==> src/rtl/div_sequencer.sv <==
// div_sequencer: control FSM for the restoring shift/subtract divider.
// It loads the operands, runs WIDTH rounds of shift / subtract /
// check-restore, and reports busy, done and divide-by-zero.
// Every strobe is a registered decode of the state. The only exception is
// alu_op/q_shift in CHECK, which also follow the live rem_neg flag from
// the datapath.
module div_sequencer #(
    parameter int WIDTH = 32,
    parameter int CW    = 6
) (
    input  logic          clk,
    input  logic          rst,
    input  logic          start,
    input  logic          divisor_zero,
    input  logic          rem_neg,
    output logic          load,
    output logic          rem_shift,
    output logic [1:0]    alu_op,
    output logic [1:0]    q_shift,
    output logic          busy,
    output logic          done,
    output logic          div0,
    output logic [CW-1:0] iter
);

    typedef enum logic [2:0] {
        S_IDLE  = 3'd0,
        S_LOAD  = 3'd1,
        S_SHIFT = 3'd2,
        S_SUB   = 3'd3,
        S_CHECK = 3'd4,
        S_DONE  = 3'd5
    } state_t;

    localparam logic [CW-1:0] LAST_ITER = CW'(WIDTH);

    state_t        state_r;
    state_t        next_s;
    logic          load_r;
    logic          rem_shift_r;
    logic          sub_r;
    logic          check_r;
    logic          busy_r;
    logic          done_r;
    logic          div0_r;
    logic [CW-1:0] iter_r;

    // Next-state selection. Unused encodings fall back to IDLE.
    always_comb begin
        next_s = S_IDLE;
        case (state_r)
            S_IDLE: begin
                if (start) begin
                    next_s = S_LOAD;
                end else begin
                    next_s = S_IDLE;
                end
            end
            S_LOAD: begin
                if (divisor_zero) begin
                    next_s = S_DONE;
                end else begin
                    next_s = S_SHIFT;
                end
            end
            S_SHIFT: next_s = S_SUB;
            S_SUB:   next_s = S_CHECK;
            S_CHECK: begin
                if (iter_r == LAST_ITER) begin
                    next_s = S_DONE;
                end else begin
                    next_s = S_SHIFT;
                end
            end
            S_DONE:  next_s = S_IDLE;
            default: next_s = S_IDLE;
        endcase
    end

    // State register. The strobes are decoded from the next state so each
    // one is a flop that lines up with the cycle of its state.
    always_ff @(posedge clk) begin
        if (rst) begin
            state_r     <= S_IDLE;
            load_r      <= 1'b0;
            rem_shift_r <= 1'b0;
            sub_r       <= 1'b0;
            check_r     <= 1'b0;
            busy_r      <= 1'b0;
            done_r      <= 1'b0;
            div0_r      <= 1'b0;
            iter_r      <= '0;
        end else begin
            state_r     <= next_s;
            load_r      <= (next_s == S_LOAD);
            rem_shift_r <= (next_s == S_SHIFT);
            sub_r       <= (next_s == S_SUB);
            check_r     <= (next_s == S_CHECK);
            busy_r      <= (next_s != S_IDLE);
            done_r      <= (next_s == S_DONE);

            // div0 belongs to the operation in flight: it clears on an
            // accepted start and is set when the divisor turns out to be zero.
            if (state_r == S_IDLE && next_s == S_LOAD) begin
                div0_r <= 1'b0;
            end else if (state_r == S_LOAD && next_s == S_DONE) begin
                div0_r <= 1'b1;
            end else begin
                div0_r <= div0_r;
            end

            // The iteration count restarts on entry to LOAD and stays at 0
            // through LOAD. It counts completed shifts, saturating at WIDTH.
            // Otherwise it holds through DONE and IDLE until the next LOAD.
            if (next_s == S_LOAD) begin
                iter_r <= '0;
            end else if (state_r == S_SHIFT && iter_r != LAST_ITER) begin
                iter_r <= iter_r + CW'(1);
            end else begin
                iter_r <= iter_r;
            end
        end
    end

    // Output mapping. In CHECK, a negative remainder selects restore and
    // shifts in 0; otherwise it selects no ALU op and shifts in 1.
    always_comb begin
        load      = load_r;
        rem_shift = rem_shift_r;
        busy      = busy_r;
        done      = done_r;
        div0      = div0_r;
        iter      = iter_r;
        if (check_r) begin
            alu_op  = {1'b0, rem_neg};
            q_shift = {rem_neg, 1'b1};
        end else if (sub_r) begin
            alu_op  = 2'b10;
            q_shift = 2'b00;
        end else begin
            alu_op  = 2'b00;
            q_shift = 2'b00;
        end
    end

endmodule

==> config.mk <==
export PLATFORM = asap7
export DESIGN_NAME = div_sequencer
export DESIGN_NICKNAME = d
export VERILOG_FILES = /design/src/rtl/div_sequencer.sv
export SDC_FILE = /design/constraint.sdc
export NUM_CORES = 1
export LEC_CHECK = 0
export ABC_AREA = 1
export BUFFER_PORTS_ARGS = -buffer_cell BUFx4_ASAP7_75t_R
export CAP_MARGIN = 20
export CORE_MARGIN = 0.75
export CORE_UTILIZATION = 25
export CORNER = WC
export CTS_BUF_LIST = BUFx8_ASAP7_75t_R
export DETAILED_ROUTE_END_ITERATION = 12
export GPL_ROUTABILITY_DRIVEN = 0
export PLACE_DENSITY = 0.46
export SYNTH_ARGS = -nofsm -noshare
export SYNTH_HDL_FRONTEND = slang
export SYNTH_SLANG_ARGS = --single-unit
==> constraint.sdc <==
# times in ps, capacitances in fF
create_clock -name clk -period 480 [get_ports clk]
set_clock_uncertainty 15 [all_clocks]
set_input_delay 96 -clock clk [delete_from_list [all_inputs] [get_ports clk]]
set_output_delay 96 -clock clk [all_outputs]
set_load 1 [all_outputs]
==> impl_metrics.py <==
metrics = {
    "global_routing": {
        "grt_pass1_vias": 786,
        "gr-total-overflow": 0,
        "grt_start_max_net_pins": 10,
        "grt_pass1_wl_um": 321,
        "grtUsagem3_pct": 6.37,
        "grt_usage_pct": 3.72,
        "m2_usage_pct": 7.94,
        "busiest_layer": "M2",
        "use_m4_pct": 1.01,
    },
    "synthesis": {
        "avgSynthCellArea_um2": 0.119,
        "ys.flop_type": "DFFHQNx1",
        "syn-cell-area_um2": 12.3,
        "ys_ff_latch": 16,
        "syn_inst": 103,
        "yosys.cell_types.count": 21,
        "yosys-top-cells-area": "DFFHQNx1 38%, NOR2x1 10%, NAND2x1 8.5%",
        "synth_nets": 108,
        "yosysWarningCount": 1,
        "yosysMostFrequentCell": "INVx1",
        "synth.top_cell.area_share_pct": 37.9,
        "yosys-top-cells-count": "21 x INVx1, 16 x DFFHQNx1, 14 x NOR2x1, 12 x NAND2x1",
        "seq_area_frac_synth_pct": 37.9,
        "async_flop_share_pct": 0,
        "synth_area_leader_cell": "DFFHQNx1",
    },
    "timing": {
        "maxSlewHeadroom_pct": 68.5,
        "timing.final.crit_period_ps": 364,
        "rsz0062_at_grt": "false",
        "finalMaxSlewViolations": 0,
        "final-hold-violation-count": 0,
        "tightest_slew_ps": 101,
        "fin_ws_ps": 116,
        "final-setup-viol-count": 0,
        "tns_ps": 0,
        "fmax_ghz": 2.74,
        "fin_crit_sh_pct": 75.9,
        "holdWs_ps": 76.8,
    },
    "drt": {
        "wl_per_cell_um": 1.08,
        "drc": 0,
        "initialDrtViolationCount": 14,
        "final_antenna_net_count": 0,
        "routed_via_density": 4.50,
        "wl_m3_um": 86,
        "wl_m2_um": 79,
        "dr.pass1.iters": 2,
        "vias": 783,
        "route.m4.wl_um": 8,
        "routed_wirelength_um": 188,
    },
    "floorplanning": {
        "rows": 25,
        "die-area_um2": 72.5,
        "coreArea_um2": 47.0,
        "boundaryPins": 20,
        "start_util_pct": 26.2,
        "die_x_um": 8.52,
        "dieHeight_um": 8.52,
    },
    "setup_path": {
        "crit_required_ps": 369,
        "critPathLaunch": "iter[5]$_SDFFE_PP0P_",
        "crit_path_cell_trace": "INVx1, BUFx4",
        "slowest_delay_ps": 106,
        "critical_path_class": "reg2out",
        "cp_max_fo": 4,
        "worstReg2RegStart": "iter[0]$_SDFFE_PP0P_",
        "worst-path-buf-inv": 2,
        "endpoint_kind": "output port",
        "slowest_stage": "DFFHQNx1",
        "rr_worst_depth": 6,
        "cp_top_family": "flip-flops",
        "worstPathArrival_ps": 253,
        "crit_cells": 2,
        "start_kind": "flop",
    },
    "clock_network": {
        "cts_setup_buffers": 0,
        "clock_tree.root_cell": "BUFx8",
        "cts.htree.levels": 1,
        "cts.sinks": 16,
        "clock_latency_ps": 63,
        "cts_buffer_depth": 2,
        "cts.clk_slew.worst_paths_ps": 20,
        "cts_resized": 0,
        "cts_tree": "built",
        "cts_inserted_buffers": 3,
        "ctsHoldBuffers": 0,
    },
    "power": {
        "ir_worst_vdd_mv": 0.987,
        "powerDensity_nw_per_um2": 5360,
        "total_leakage_power_uw": 0.222,
    },
    "finish": {
        "drive_above_1_share_pct": 31.5,
        "final_net_count": 130,
        "instances_no_fill": 174,
        "synthToLayoutAreaGrowth_pct": 32.1,
        "fillers": 229,
        "stdcell_area_um2": 16.3,
        "diodes": 0,
    },
    "hold_path": {
        "hold_path.class": "in2reg",
        "hold_path_depth": 4,
        "hold_start": "rst",
    },
    "place": {
        "hpwl_um": 154,
        "pre_cts_slack_ps": 127,
        "place_area_um2": 15.6,
        "placed_cells": 170,
        "io_buffers": 19,
    },
    "run_status": {
        "outcome": "complete, no violations",
    },
    "job": {
        "max_cap_viol_count": 0,
    },
}
## per-layer routing
layer / vias to the layer above / share of wire [%]
M7: - / 0
M6: 0 / 0
M5: 0 / 7.4
M4: 16 / 4.3
M3: 30 / 46
M2: 392 / 42
M1: 345 / -
## cells in the final DEF (no fill, tap or decap)
cell,synthesis,final
INVx1,21,21
AO21x1,4,4
NOR2x1,14,14
AND2x4,1,1
AND3x1,3,3
BUFx4,0,19
AOI21x1,6,6
AND2x2,4,4
NOR2x2,2,2
INVx2,1,1
NOR3x1,1,1
DFFHQNx1,16,16
OR2x2,2,2
INVx3,1,1
OAI21x1,6,6
XOR2x2,1,1
NAND2x2,3,3
NAND3x1,1,1
XOR2x1,1,1
NAND2x1,12,12
BUFx8,0,4
OA21x2,1,1
## power by group
part	internal, uW	switching [uW]
registers	34.8	1.73
logic	8.27	9.37
clock network	22.0	10.7
## flip-flops by register name, summed over array words and instances, names as in the netlist
signal	count
iter	6
rem_shift	1
div0	1
busy	1
state_r	3
check_r	1
load	1
done	1
sub_r	1
## worst register-to-register path, stage by stage (launching register included)
cell and delay, ps:
DFFHQNx1 109, NAND2x2 43, NOR2x2 27, NAND2x2 33
AND2x4 53, XOR2x1 40, NOR2x1 19
## stage by stage
step	power, uW	utilization [%]
after global placement	55.8	33.1
after global routing	90.4	34.6
after floorplan	51.1	-
final	87.1	34.6
after detailed placement	55.7	33.1
after CTS	87.9	34.6
## final timing paths
kind                               end  slack, ps
hold reg to reg      div0$_SDFFE_PP0P_         86
setup reg to reg  iter[0]$_SDFFE_PP0P_        138
hold / removal    iter[1]$_SDFFE_PP0P_         77
setup / recovery               iter[5]        116
## final cells by class
| type | count | area (um2) | area share [%] |
|---|---|---|---|
| Clock buffer | 4 | 0.700 | 4.30 |
| Inverter | 23 | 1.05 | 6.46 |
| Multi-Input combinational cell | 62 | 6.44 | 39.6 |
| Sequential cell | 16 | 4.67 | 28.7 |
| Tap cell | 50 | 1.46 | 8.97 |
| Timing Repair Buffer | 19 | 1.94 | 11.9 |
## cells by family after synthesis
family | Yosys count | share of synthesized area [%]
AO/OA/AOI/OAI | 17 | 15.0
XOR/XNOR | 2 | 2.73
buffers and inverters | 25 | 9.72
flip-flops | 16 | 37.9
AND/OR/NAND/NOR | 43 | 34.6
Note: power is estimated with default switching activity, not from simulation.
